$ cat config.mk
export PLATFORM = ihp-sg13g2
export DESIGN_NAME = fetch_queue
export DESIGN_NICKNAME = d
export VERILOG_FILES = /design/src/rtl/fetch_pkg.sv /design/src/rtl/fetch_queue_mem.sv /design/src/rtl/fetch_queue.sv
export SDC_FILE = /design/constraint.sdc
export NUM_CORES = 1
export LEC_CHECK = 0
export BUFFER_PORTS_ARGS = -buffer_cell sg13g2_buf_1
export CAP_MARGIN = 10
export CORE_UTILIZATION = 35
export CTS_CLUSTER_DIAMETER = 150
export CTS_CLUSTER_SIZE = 4
export DETAILED_ROUTE_END_ITERATION = 12
export SLEW_MARGIN = 5
export SYNTH_ARGS = -nofsm -noshare
export SYNTH_HDL_FRONTEND = slang
export SYNTH_HIERARCHICAL = 1
export SYNTH_SLANG_ARGS = --single-unit
$ cat constraint.sdc
create_clock -name clk -period 1.4 [get_ports clk]
set_input_delay 0.14 -clock clk [delete_from_list [all_inputs] [get_ports clk]]
set_output_delay 0.14 -clock clk [all_outputs]
set_load 0.005 [all_outputs]
$ cat src/rtl/fetch_pkg.sv
// Shared types and constants for the instruction fetch queue.
package fetch_pkg;

  localparam int INSTR_W = 32;
  localparam logic [31:0] RESET_PC_DEFAULT = 32'h0000_0000;

  typedef struct packed {
    logic [31:0]        pc;
    logic [INSTR_W-1:0] instr;
  } fetch_entry_t;

endpackage

$ cat src/rtl/fetch_queue_mem.sv
// Entry storage for the fetch queue: one synchronous write port, one
// asynchronous read port, data is never reset.
module fetch_queue_mem
  import fetch_pkg::*;
#(
  parameter int DEPTH = 4,
  parameter int PTR_W = $clog2(DEPTH)
) (
  input  logic         clk,
  input  logic         we_i,
  input  logic [PTR_W-1:0] waddr_i,
  input  fetch_entry_t wdata_i,
  input  logic [PTR_W-1:0] raddr_i,
  output fetch_entry_t rdata_o
);

  fetch_entry_t mem_q [DEPTH];

  always_ff @(posedge clk) begin
    if (we_i) begin
      mem_q[waddr_i] <= wdata_i;
    end
  end

  assign rdata_o = mem_q[raddr_i];

endmodule

$ cat src/rtl/fetch_queue.sv
// Instruction fetch queue: fetches sequentially from imem into a DEPTH-entry
// FIFO, flushes on redirect. Define FETCH_QUEUE_STATS_EN to add full_cycles.
module fetch_queue
  import fetch_pkg::*;
#(
  parameter int          DEPTH    = 4,
  parameter int          ADDR_W   = 18,
  parameter logic [31:0] RESET_PC = RESET_PC_DEFAULT
) (
  input  logic                 clk,
  input  logic                 reset,
  output logic [ADDR_W-1:0]    imem_a,
  input  logic [INSTR_W-1:0]   imem_rd,
  input  logic                 redirect,
  input  logic [31:0]          redirect_pc,
  output logic                 deq_valid,
  input  logic                 deq_ready,
  output logic [INSTR_W-1:0]   deq_instr,
  output logic [31:0]          deq_pc,
`ifdef FETCH_QUEUE_STATS_EN
  output logic [31:0]          full_cycles,
`endif
  output logic [$clog2(DEPTH):0] count
);

  localparam int PTR_W = $clog2(DEPTH);
  localparam int CNT_W = PTR_W + 1;
  localparam logic [31:0] RESET_PC_ALIGNED = RESET_PC & 32'hFFFF_FFFC;

  logic [31:0]      fpc_q, fpc_d;
  logic [PTR_W-1:0] rptr_q, rptr_d;
  logic [PTR_W-1:0] wptr_q, wptr_d;
  logic [CNT_W-1:0] count_q, count_d;

  logic         full;
  logic         do_deq;
  logic         do_enq;
  fetch_entry_t wr_entry;
  fetch_entry_t head;

  assign full      = (count_q == CNT_W'(DEPTH));
  assign deq_valid = (count_q != '0);
  // A redirect cancels both sides of the handshake for its cycle.
  assign do_deq    = deq_valid && deq_ready && !redirect;
  assign do_enq    = !redirect && (!full || do_deq);

  assign wr_entry  = '{pc: fpc_q, instr: imem_rd};

  always_comb begin
    fpc_d   = fpc_q;
    rptr_d  = rptr_q;
    wptr_d  = wptr_q;
    count_d = count_q;
    if (redirect) begin
      fpc_d   = redirect_pc & 32'hFFFF_FFFC;
      rptr_d  = '0;
      wptr_d  = '0;
      count_d = '0;
    end else begin
      if (do_enq) begin
        fpc_d  = fpc_q + 32'd4;
        wptr_d = wptr_q + PTR_W'(1);
      end
      if (do_deq) begin
        rptr_d = rptr_q + PTR_W'(1);
      end
      unique case ({do_enq, do_deq})
        2'b10:   count_d = count_q + CNT_W'(1);
        2'b01:   count_d = count_q - CNT_W'(1);
        default: count_d = count_q;
      endcase
    end
  end

  always_ff @(posedge clk or negedge reset) begin
    if (!reset) begin
      fpc_q   <= RESET_PC_ALIGNED;
      rptr_q  <= '0;
      wptr_q  <= '0;
      count_q <= '0;
    end else begin
      fpc_q   <= fpc_d;
      rptr_q  <= rptr_d;
      wptr_q  <= wptr_d;
      count_q <= count_d;
    end
  end

  fetch_queue_mem #(
    .DEPTH (DEPTH),
    .PTR_W (PTR_W)
  ) u_mem (
    .clk     (clk),
    .we_i    (do_enq),
    .waddr_i (wptr_q),
    .wdata_i (wr_entry),
    .raddr_i (rptr_q),
    .rdata_o (head)
  );

  // Storage is unreset, so outputs are masked to zero whenever the queue is empty.
  assign imem_a    = fpc_q[ADDR_W+1:2];
  assign deq_pc    = deq_valid ? head.pc    : '0;
  assign deq_instr = deq_valid ? head.instr : '0;
  assign count     = count_q;

`ifdef FETCH_QUEUE_STATS_EN
  logic [31:0] full_cycles_q, full_cycles_d;

  always_comb begin
    full_cycles_d = full_cycles_q;
    if (full && !do_deq && !redirect && (full_cycles_q != 32'hFFFF_FFFF)) begin
      full_cycles_d = full_cycles_q + 32'd1;
    end
  end

  always_ff @(posedge clk or negedge reset) begin
    if (!reset) begin
      full_cycles_q <= '0;
    end else begin
      full_cycles_q <= full_cycles_d;
    end
  end

  assign full_cycles = full_cycles_q;
`endif

endmodule

[After elaboration in Yosys (flattened, before gate mapping)]
Memory sizes are Yosys's and may differ from the RTL's.
Index checks and enable logic that the tools add are counted.
Word-level totals
  register bits after elaboration: 39
  bits in writable memories: 256
  bits of input ports: 68
  output and inout port bits: 86
  word-level logic and storage cells: 35
  memories kept: 1
Cells by class
  add/sub/neg operators: 5
  eq/ne operators: 3
  muxes and demuxes: 12
  reduce and logical (&&, ||, !) cells: 10
Memory list
  u_mem.mem_q: depth 4, bits a word 64, read ports 1, clocked after memory_dff 0, write ports 1, RTL line fetch_queue_mem.sv:17  | fetch_entry_t mem_q [DEPTH];
Operators by type and width (count)
  2-to-1 mux 32 bit: 4
  adder 32 x 3 -> 32 bit (second input constant): 1
  2-to-1 mux 2 bit: 4
  case mux 3 bit (2 select lines): 1
  nonzero test 3 bit: 2
  adder 2 x 1 -> 2 bit (second input constant): 2
  nonzero test 2 bit: 2
  adder 3 x 1 -> 3 bit (second input constant): 1
  equality test 3 bit (second input constant): 1
  logical AND 1 bit: 3
  2-to-1 mux 3 bit: 1
  subtractor 3 x 1 -> 3 bit (second input constant): 1
  equality test 2 x 1 -> 1 bit (second input constant): 1
  equality test 2 bit (second input constant): 1
  logical NOT 1 bit: 2
  2-to-1 mux 1 bit: 2
  logical OR 1 bit: 1

[Depth between registers and ports, before layout]
Gate-level depths: netlist (run 1).
  depth after elaboration: 8
  gate-level depth with buffers: 8
  gate-level depth less buffers: 5

[Cells and area by module]
The synthesis (run 1) kept the hierarchy.
Modules (own cells, without submodules)
  fetch_queue_mem: times used 1, cells an instance 625, area each 20989.0 sq um, seq. area each 12541.1 sq um
  fetch_queue: times used 1, cells an instance 319, area each 4539.6 sq um, seq. area each 1812.6 sq um

[Least setup slack after synthesis (run 1)]
No wires, ideal clock.
  kind: input-to-reg
  from: input port redirect
  to: memory u_mem/mem_q[0][38] (netlist name)
  library setup time: 0.122 ns
  data arrival time: 1.119 ns
  required time: 1.278 ns
  setup slack: 0.159 ns
  stages on the path: 8
  buffers on the path: 4
  cells stage by stage: buf_1 > buf_1 > a21oi_1 > inv_4 > nor3_2 > buf_8 > buf_16 > mux2_1
On the way
  longest elaborated chain between the ends: 6
Ends and longest elaborated chain
  start: declaration: RTL line fetch_queue.sv:14  | input logic redirect,
  logical NOT 1 bit *: RTL line fetch_queue.sv:44, fetch_queue.sv:45
  logical AND 1 bit: RTL line fetch_queue.sv:44  | assign do_deq = deq_valid && deq_ready && !redirect;
  logical OR 1 bit: RTL line fetch_queue.sv:45  | assign do_enq = !redirect && (!full || do_deq);
  logical AND 1 bit *: RTL line fetch_queue.sv:45
  via do_enq: RTL line fetch_queue.sv:37  | logic do_enq;
  2-to-1 mux 1 bit *: RTL line fetch_queue_mem.sv:20  | if (we_i) begin
  2-to-1 mux 1 bit (implied by the code) *: RTL line fetch_queue_mem.sv:21  | mem_q[waddr_i] <= wdata_i;
  end: declaration: RTL line fetch_queue_mem.sv:17
The timed path passes the listed nets; every way through them passes the cells marked *.

==> results of run 1 <==
## worst paths after layout
kind / to
setup reg to reg: u_mem/mem_q[0][18]$_DFFE_PP_
setup / recovery: deq_pc[10]
hold reg to reg: u_mem/mem_q[2][4]$_DFFE_PP_
max in group asynchronous: count[2]$_DFFE_PN0P_
hold / removal: fpc_q[8]$_DFFE_PN0P_
min in group clk: fpc_q[24]$_DFFE_PN0P_
## registers in the layout, summed over array words and instances (netlist names)
register / flops
wptr_q: 2
u_mem/mem_q: 256
fpc_q: 30
rptr_q: 2
count: 3
## layout make-up
type | instances | area (µm²) | share of cell area [%]
sequential | 293 | 14400 | 40.2
clock inverter | 2 | 12.7 | 0.0355
multi-input combinational | 566 | 9680 | 27.1
clock buffer | 97 | 4380 | 12.2
inverter | 3 | 39.9 | 0.112
timing repair buffer | 395 | 5360 | 15.0
tie | 264 | 1920 | 5.36
## synth_stat cells (2+ instances only)
| master | n | area (µm²) |
|---|---|---|
| dfrbpq_1 | 293 | 14400 |
| mux2_1 | 254 | 4610 |
| nor2b_1 | 69 | 626 |
| mux4_1 | 64 | 2440 |
| nand2_1 | 40 | 290 |
| buf_1 | 33 | 240 |
| o21ai_1 | 28 | 254 |
| xor2_1 | 21 | 305 |
| buf_16 | 18 | 816 |
| buf_8 | 17 | 401 |
| nand4_1 | 15 | 163 |
| xnor2_1 | 12 | 174 |
| nor2_1 | 11 | 79.8 |
| nand3_1 | 10 | 90.7 |
| buf_2 | 8 | 72.6 |
| and3_1 | 7 | 88.9 |
| and2_1 | 6 | 54.4 |
| nor4_1 | 6 | 65.3 |
| a21oi_1 | 4 | 36.3 |
| buf_4 | 4 | 58.1 |
| mux2_2 | 4 | 79.8 |
| and4_1 | 2 | 29.0 |
| inv_4 | 2 | 21.8 |
| nor3_1 | 2 | 18.1 |
| nor3_2 | 2 | 32.7 |
## routing by layer
layer	track usage, %	part of all wire [%]
Metal4	0	0.83
Metal3	11.3	45
Metal2	16.9	55
Metal5	0	0
## what timing repair did
action / 4_1_cts / 5_1_grt
resized for setup: 92 / 97
hold endpoints to repair: 158 / 0
setup buffers: 17 / 20
hold buffers: 63 / 0
setup endpoints to repair: 73 / 83
pin swaps: 1 / 1
cloned: 0 / 0
## power breakdown
group          internal [mW]  switching, mW  total (mW)
logic                   3.19           1.51        4.70
registers               14.7          0.913        15.6
clock network           9.97           3.51        13.5
total                   27.8           5.94        33.8
## cell families after synthesis
| group | share of synthesized area, % |
|---|---|
| DFF | 56.2 |
| xor gates and xnor gates | 1.88 |
| muxes | 27.9 |
| AOI/OAI and AO/OA | 1.34 |
| buffers and inverters | 6.33 |
| and+or+nand+nor | 6.25 |
| other | 0.0569 |
## metrics by stage
stage               power [mW]  setup TNS (ns)  setup slack (ns)
floorplan                 18.4               0             0.159
global placement          19.5          -0.288           -0.0267
detailed placement        19.7         -0.0647           -0.0178
CTS                       33.7           -1.55           -0.0614
global route              34.9           -4.35            -0.109
finish                    33.8         -0.0598           -0.0221
==> results.toml, run 1 <==
[sta]
drv_fanout = 1
relSlewSlack_pct = 90.1
fin_crit_ns = 1.42
final.setup.worst_slack_ns = -0.0221
rsz0062_at_grt = "true"
hold_violations = 0
period_share_pct = 102
tightest_slew_ns = 0.248
slew_violations = 0
fin_hold_ws_ns = 0.0334
fmax_ghz = 0.703
finClkSkew_ns = 0.0129
setup_viol = 5

[worst_setup_path]
critPathLaunchType = "flip-flop"
rr_startpoint = "count[0]$_DFFE_PN0P_"
reg2reg_depth = 9
cp_max_fo = 8
critical_path.endpoint_type = "output pin"
worstPathRequired_ns = 1.26
crit_start = "rptr_q[0]$_DFFE_PN0P_"
crit_cells = 5
slowest_stage = "mux4_1"
r2r_slack_ns = 0.09
cpPeakStageDelay_ns = 0.28
crit_type = "reg -> out"
cpLargestDelayFamily = "buffers and inverters"
cp_data_arrival_time_ns = 1.28
critPathBufInv = 3
crit_chain = "buf_16, buf_2, mux4_1, nor2b_2, buf_1"

[place]
port_buffers = 151
place_area_um2 = 28700
gp_congestion = 0.488
dp.cells = 1422
place_hpwl_mm = 35.5

[drt]
drt.antenna.violating_nets = 0
drt-vias-per-instance = 5.55
metal4_wirelength_um = 407
wl_per_cell_um = 30.3
drc_errors = 0
finalWirelength_mm = 49.2
wl_metal3_mm = 21.9
drtPass1Iterations = 4
metal2_length_mm = 26.8
drtIter0Drc = 333
vias = 8994

[yosys]
avgSynthCellArea_um2 = 27.0
ys_ff_latch = 293
ys.flop_type = "dfrbpq_1"
postSynthCellCount = 944
synth_cell_types = 37
synth-seq-area-share_pct = 56.2
syn_area_um2 = 25500
yosysWarnings = 4

[die]
die_w_um = 305
io_pins = 154
start_util_pct = 35.3
nWellTaps = 0
core_um2 = 72400
die_y_um = 305
rows = 71
die-area_um2 = 93100

[clocking]
cts_sinks = 293
clkTransAtPathRegs_ns = 0.02
cts_inserted_buffers = 91
cts_max_level = 4
clk-insertion-delay-late_ns = 0.41
cts_tree = "done"
ctsRootBufferMaster = "buf_8"
cts_max_path_buffers = 3

[power_and_ir_drop]
p_leak_nw = 2660
vdd_drop_max_uv = 15700
p_per_area_nw_per_um2 = 945

[job]
drv_cap = 0

[layout]
final_common_cell = "dfrbpq_1"
final_cell_area_um2 = 35800
finalNetCount = 1682
final_core_util_pct = 49.4
most-common-layout-cells = "dfrbpq_1 (289), tiehi (256), mux2_1 (254)"
drive_gt1_share_pct = 18.3
num-fill-cells = 3778
areaGrowthSynthToFinish_pct = 40.0
n_antenna_cell = 0
finalNonFillerCells = 1620

[outcome]
violations = "max-fanout violations, negative setup slack"
status = "finished with violations"

[global_routing]
grt_pass1_wl_mm = 74.9
grt_pass1_vias = 10005
grt-ovfl-total = 0
grt_max_degree = 17
grtUsageTotal_pct = 6.92
antenna_found_initial = 0

[worst_hold_path]
hp-class = "in -> async"
(Power assumes the default switching activity.)
==> inputs of run 2 (changes only) <==
- CTS_BUF_LIST: unset -> sg13g2_buf_4 sg13g2_buf_8
- SYNTH_HIERARCHICAL: 1 -> unset
==> results.toml, run 2 <==
[layout]
areaGrowthSynthToFinish_pct = 23.6
largest_register = "u_mem.mem_q"
final_core_util_pct = 44.0
finalNetCount = 1581
final_common_cell = "dfrbpq_1"
regArea_um2 = 14000
most-common-layout-cells = "dfrbpq_1 (282), mux2_1 (248), tiehi (248)"
num-fill-cells = 4001
n_antenna_cell = 0
largest_reg_flops = 248
multiInputGateArea_um2 = 9450
drive_gt1_share_pct = 15.0

[worst_setup_path]
cp_data_arrival_time_ns = 1.21
critical_path.endpoint_type = "output pin"
cp_max_fo = 7
critPathLaunchType = "flip-flop"
crit_type = "reg -> out"
worstPathRequired_ns = 1.26

[clocking]
clk-insertion-delay-late_ns = 0.34
cts_sinks = 285
clkTransAtPathRegs_ns = 0.03
ctsRootBufferMaster = "buf_8"
cts_max_level = 4
cts_inserted_buffers = 89
cts_max_path_buffers = 3
cts_tree = "done"

[global_routing]
grt-ovfl-total = 0
grt_max_degree = 17
grt_pass1_wl_mm = 70.1
grt_pass1_vias = 9409
antenna_found_initial = 0
grtUsageTotal_pct = 6.56

[die]
die_w_um = 303
die_y_um = 303
die-area_um2 = 92100
rows = 70
io_pins = 154
start_util_pct = 35.6
nWellTaps = 0
core_um2 = 70900

[yosys]
ys_top_cells_by_area = "dfrbpq_1 (55%), mux2_1 (18%), mux4_1 (9.4%), buf_8 (4.8%), nor2b_1 (2.3%)"
synth_cell_types = 34
postSynthCellCount = 956
synth_area_leader_cell = "dfrbpq_1"
ys.flop_type = "dfrbpq_1"
yosysWarnings = 1
synth_common_cells = "dfrbpq_1 (285), mux2_1 (248), nor2b_1 (65)"
ys_ff_latch = 285
avgSynthCellArea_um2 = 26.4
yosysMostFrequentCell = "dfrbpq_1"
synth-seq-area-share_pct = 55.4
syn_area_um2 = 25200
synth_top_area_share_pct = 55.4

[power_and_ir_drop]
p_per_area_nw_per_um2 = 861
p_leak_nw = 2720
vdd_drop_max_uv = 26600
finalPower_mw = 26.8

[drt]
vias = 8269
drt-vias-per-instance = 5.44
finalWirelength_mm = 45.7
drc_errors = 0
wl_metal3_mm = 21.2
drt.antenna.violating_nets = 0
drtIter0Drc = 240
metal2_length_mm = 24.3
wl_per_cell_um = 30.1
metal4_wirelength_um = 204
drtPass1Iterations = 4

[outcome]
violations = "max-fanout violations"
status = "finished with violations"

[sta]
rsz0062_at_grt = "true"
finClkSkew_ns = 0.0105
tightest_slew_ns = 0.242
fin_crit_ns = 1.35
final.setup.worst_slack_ns = 0.0458
setup_viol = 0
period_share_pct = 96.7
fin_hold_ws_ns = 0.0382
tns_ns = 0
drv_fanout = 1
relSlewSlack_pct = 90.4
hold_violations = 0
slew_violations = 0
fmax_ghz = 0.738

[place]
gp_congestion = 0.529
place_hpwl_mm = 33.9
port_buffers = 149
post-place-ws_ns = -0.0302

[worst_hold_path]
hp-class = "in -> reg"

[job]
drv_cap = 0
[run 2: changes by cell type after synthesis, moves of 8 or more]
cell      previous run  this run
buf_1               33        42
buf_16              18         2
buf_8               17        51
dfrbpq_1           293       285
nand4_1             15         6
nor4_2               0        13
xnor2_1             12        24
xor2_1              21        12
[run 2: routing by layer]
layer	global-route usage, %	up-vias	share of wire, %
Metal1	-	4555	-
Metal2	15.5	3677	53
Metal3	11.2	33	46
Metal4	0	4	0.45
Metal5	0	-	0.037
[run 2: what timing repair did]
action / in CTS / in global routing
hold buffers: 32 / 1
hold endpoints to repair: 34 / 1
setup endpoints to repair: 76 / 206
gates resized for setup: 46 / 43
setup buffers: 3 / 8
pin swaps: 1 / 1
[run 2: area by class of cell]
class / instances / share of cell area (%)
Clock inverter: 2 / 0.0408
Tie cell: 250 / 5.82
Multi-Input combinational cell: 547 / 30.3
Clock buffer: 97 / 7.34
Timing Repair Buffer: 332 / 11.5
Sequential cell: 285 / 44.8
Inverter: 8 / 0.140
[run 2: report_power, final]
part	switching (mW)	internal [mW]
registers	0.837	14.3
clock network	2.62	5.06
logic	1.36	2.69
[run 2: logic make-up after synthesis]
group | after synthesis | share of synthesized area, %
muxes | 314 | 27.5
DFF | 285 | 55.4
and+or+nand+nor | 166 | 6.52
buffers and inverters | 122 | 7.32
xor gates and xnor gates | 36 | 2.07
AOI/OAI and AO/OA | 31 | 1.14
other | 2 | 0.0576
[run 2: final timing paths]
check	startpoint	to	slack [ns]	cells after the start
max in group asynchronous	reset	fpc_q[18]$_DFFE_PN0P_	0.96	2
worst min-delay path	imem_rd[2]	u_mem.mem_q[1][2]$_DFFE_PP_	0.04	2
worst max register to register	count[0]$_DFFE_PN0P_	u_mem.mem_q[0][37]$_DFFE_PP_	0.10	6
min in group asynchronous	reset	rptr_q[0]$_DFFE_PN0P_	0.31	2
worst max-delay path	rptr_q[0]$_DFFE_PN0P_	deq_instr[3]	0.05	6
worst min register to register	u_mem.mem_q[3][56]$_DFFE_PP_	u_mem.mem_q[3][56]$_DFFE_PP_	0.31	1
[run 2: metrics by stage]
stage | instances | cell area [µm²]
5_1_grt | 1521 | 31200
3_5_place_dp | 1378 | 27700
3_3_place_gp | 1378 | 27700
2_1_floorplan | 1204 | 27000
4_1_cts | 1512 | 30900
6_report | 1521 | 31200
[run 2: worst max-delay path: stages (launching register included)]
cell      delay (ns)
dfrbpq_2        0.20
buf_8           0.11
buf_16          0.09
buf_16          0.08
mux4_1          0.21
nor2b_2         0.09
buf_2           0.08
==> inputs of run 3 (changes only) <==
- ABC_AREA: unset -> 1
==> results.toml, run 3 <==
[yosys]
synth_common_cells = "o21ai_1 (331), nand2_1 (287), dfrbpq_1 (285)"
ys_top_cells_by_area = "dfrbpq_1 (56%), o21ai_1 (12%), nand2_1 (8.4%), a21oi_1 (4.8%), nand2b_1 (4.7%)"
synth_cell_types = 25
yosysWarnings = 1
synth-seq-area-share_pct = 56.4
postSynthCellCount = 1596
syn_area_um2 = 24700
ys.flop_type = "dfrbpq_1"
synth_top_area_share_pct = 56.4
yosysMostFrequentCell = "o21ai_1"
avgSynthCellArea_um2 = 15.5
ys_ff_latch = 285
synth_area_leader_cell = "dfrbpq_1"

[sta]
period_share_pct = 141
rsz0062_at_grt = "true"
drv_fanout = 1
finClkSkew_ns = 0.00730
slew_violations = 0
fin_hold_ws_ns = 0.0397
final.setup.worst_slack_ns = -0.572
setup_viol = 16
fin_crit_ns = 1.97
fmax_ghz = 0.507
tightest_slew_ns = 0.238
hold_violations = 0
relSlewSlack_pct = 90.5

[global_routing]
grt-ovfl-total = 0
grtUsageTotal_pct = 7.73
antenna_found_initial = 0
grt_pass1_vias = 12663
grt_max_degree = 17
grt_pass1_wl_mm = 83.4

[die]
start_util_pct = 35.7
io_pins = 154
die-area_um2 = 90500
core_um2 = 69200
die_w_um = 301
nWellTaps = 0
rows = 69
die_y_um = 301

[job]
drv_cap = 0

[worst_setup_path]
cp_max_fo = 3
crit_type = "reg -> reg"
worstPathRequired_ns = 1.61
cp_data_arrival_time_ns = 2.19
critPathLaunchType = "flip-flop"
critical_path.endpoint_type = "flip-flop"

[power_and_ir_drop]
vdd_drop_max_uv = 16800
swShare_pct = 24.1
p_sw_mw = 7.94
p_leak_nw = 2420
comb_power_share_pct = 28.0
p_int_mw = 25.0
p_per_area_nw_per_um2 = 945
finalPower_mw = 33.0
pwr-share-clk_pct = 23.4
seqPwrFrac_pct = 48.6

[drt]
drtPass1Iterations = 4
drt.antenna.violating_nets = 0
vias = 12313
wl_metal3_mm = 25.1
wl_per_cell_um = 23.9
drc_errors = 0
finalWirelength_mm = 54.2
drt-vias-per-instance = 5.42
drtIter0Drc = 582
metal2_length_mm = 28.1
metal4_wirelength_um = 923

[clocking]
cts_max_level = 4
cts_sinks = 285
cts_tree = "done"
ctsRootBufferMaster = "buf_8"
cts_inserted_buffers = 89
cts_max_path_buffers = 3
clkTransAtPathRegs_ns = 0.02
clk-insertion-delay-late_ns = 0.34

[layout]
most-common-layout-cells = "o21ai_1 (331), nand2_1 (286), dfrbpq_1 (277)"
drive_gt1_share_pct = 19.3
final_common_cell = "o21ai_1"
largest_register = "u_mem.mem_q"
largest_reg_flops = 248
areaGrowthSynthToFinish_pct = 40.9
finalNonFillerCells = 2272
finalNetCount = 2327
final_core_util_pct = 50.4
n_antenna_cell = 0

[worst_hold_path]
hp-class = "in -> reg"

[place]
port_buffers = 149
gp_congestion = 0.552
place_hpwl_mm = 39.9
dp.cells = 2109

[outcome]
violations = "max-fanout violations, negative setup slack"
status = "finished with violations"
run 3: what timing repair did:
action | in CTS | in global routing
endpoints found under the hold margin | 23 | 1
setup endpoints to repair | 105 | 83
pin swaps | 45 | 73
hold buffers | 22 | 1
setup buffers | 26 | 22
gates resized for setup | 186 | 185
run 3: critical path, stage by stage (launching register included):
cell and delay [ns]:
dfrbpq_2 0.18, nand2_2 0.06, nor3_2 0.10, nand4_1 0.11
buf_2 0.11, nor3_2 0.08, nand4_1 0.18, nor3_2 0.13
nand4_1 0.16, nor3_2 0.13, buf_2 0.11, nand2_2 0.05
nor2_2 0.06, nand3b_1 0.16, buf_1 0.11, nand2_1 0.03
nand2_1 0.05, nand2_1 0.03
run 3: cells by family (layout without fill, tap and decap cells):
kind of cell	after synthesis	after routing	synth area share, %
other	2	250	0.0587
AOI/OAI and AO/OA	489	489	18.1
xor gates and xnor gates	9	9	0.528
and+or+nand+nor	539	539	17.8
buffers and inverters	272	700	7.04
DFF	285	285	56.4
run 3: metrics by stage:
step	area (µm²)	setup TNS, ns	setup slack [ns]
6_report	34900	-5.05	-0.572
3_5_place_dp	29200	-5.98	-0.590
4_1_cts	33200	-5.56	-0.539
2_1_floorplan	26600	-5.80	-0.671
5_1_grt	34900	-12.27	-0.771
3_3_place_gp	29200	-4.75	-0.531
run 3: cell type report:
type | count | area (µm²)
Fill cell | 3910 | 34400
Tie cell | 250 | 1810
Timing Repair Buffer | 460 | 6420
Clock buffer | 97 | 2290
Clock inverter | 7 | 39.9
Sequential cell | 285 | 14000
Inverter | 136 | 766
Multi-Input combinational cell | 1037 | 9560
run 3: layer usage:
metal	vias up	part of all wire [%]	track usage, %
Metal1	6599	-	-
Metal2	5521	52	17.8
Metal3	191	46	13.4
Metal4	2	1.7	0.0188
Metal5	-	0.015	0
run 3: power by group through the flow:
stage	combinational [mW]	clock [mW]	sequential, mW
global placement	6.16	0	16.0
finish	9.23	7.71	16.0
CTS	7.61	7.79	16.0
global route	10.1	8.20	16.2
detailed placement	6.28	0	16.1
floorplan	3.73	0	15.8
run 3: path summary, 6_finish.rpt:
| path | from | to | slack, ns | cells past startpoint |
|---|---|---|---|---|
| max | fpc_q[3]$_DFFE_PN0P_ | fpc_q[28]$_DFFE_PN0P_ | -0.57 | 17 |
| min | imem_rd[5] | u_mem.mem_q[0][5]$_DFFE_PP_ | 0.04 | 3 |
| max reg2reg | fpc_q[3]$_DFFE_PN0P_ | fpc_q[28]$_DFFE_PN0P_ | -0.57 | 17 |
| min reg2reg | u_mem.mem_q[2][54]$_DFFE_PP_ | u_mem.mem_q[2][54]$_DFFE_PP_ | 0.28 | 2 |
| max in group asynchronous | reset | fpc_q[24]$_DFFE_PN0P_ | 1.00 | 2 |
| min in group asynchronous | reset | fpc_q[14]$_DFFE_PN0P_ | 0.09 | 1 |
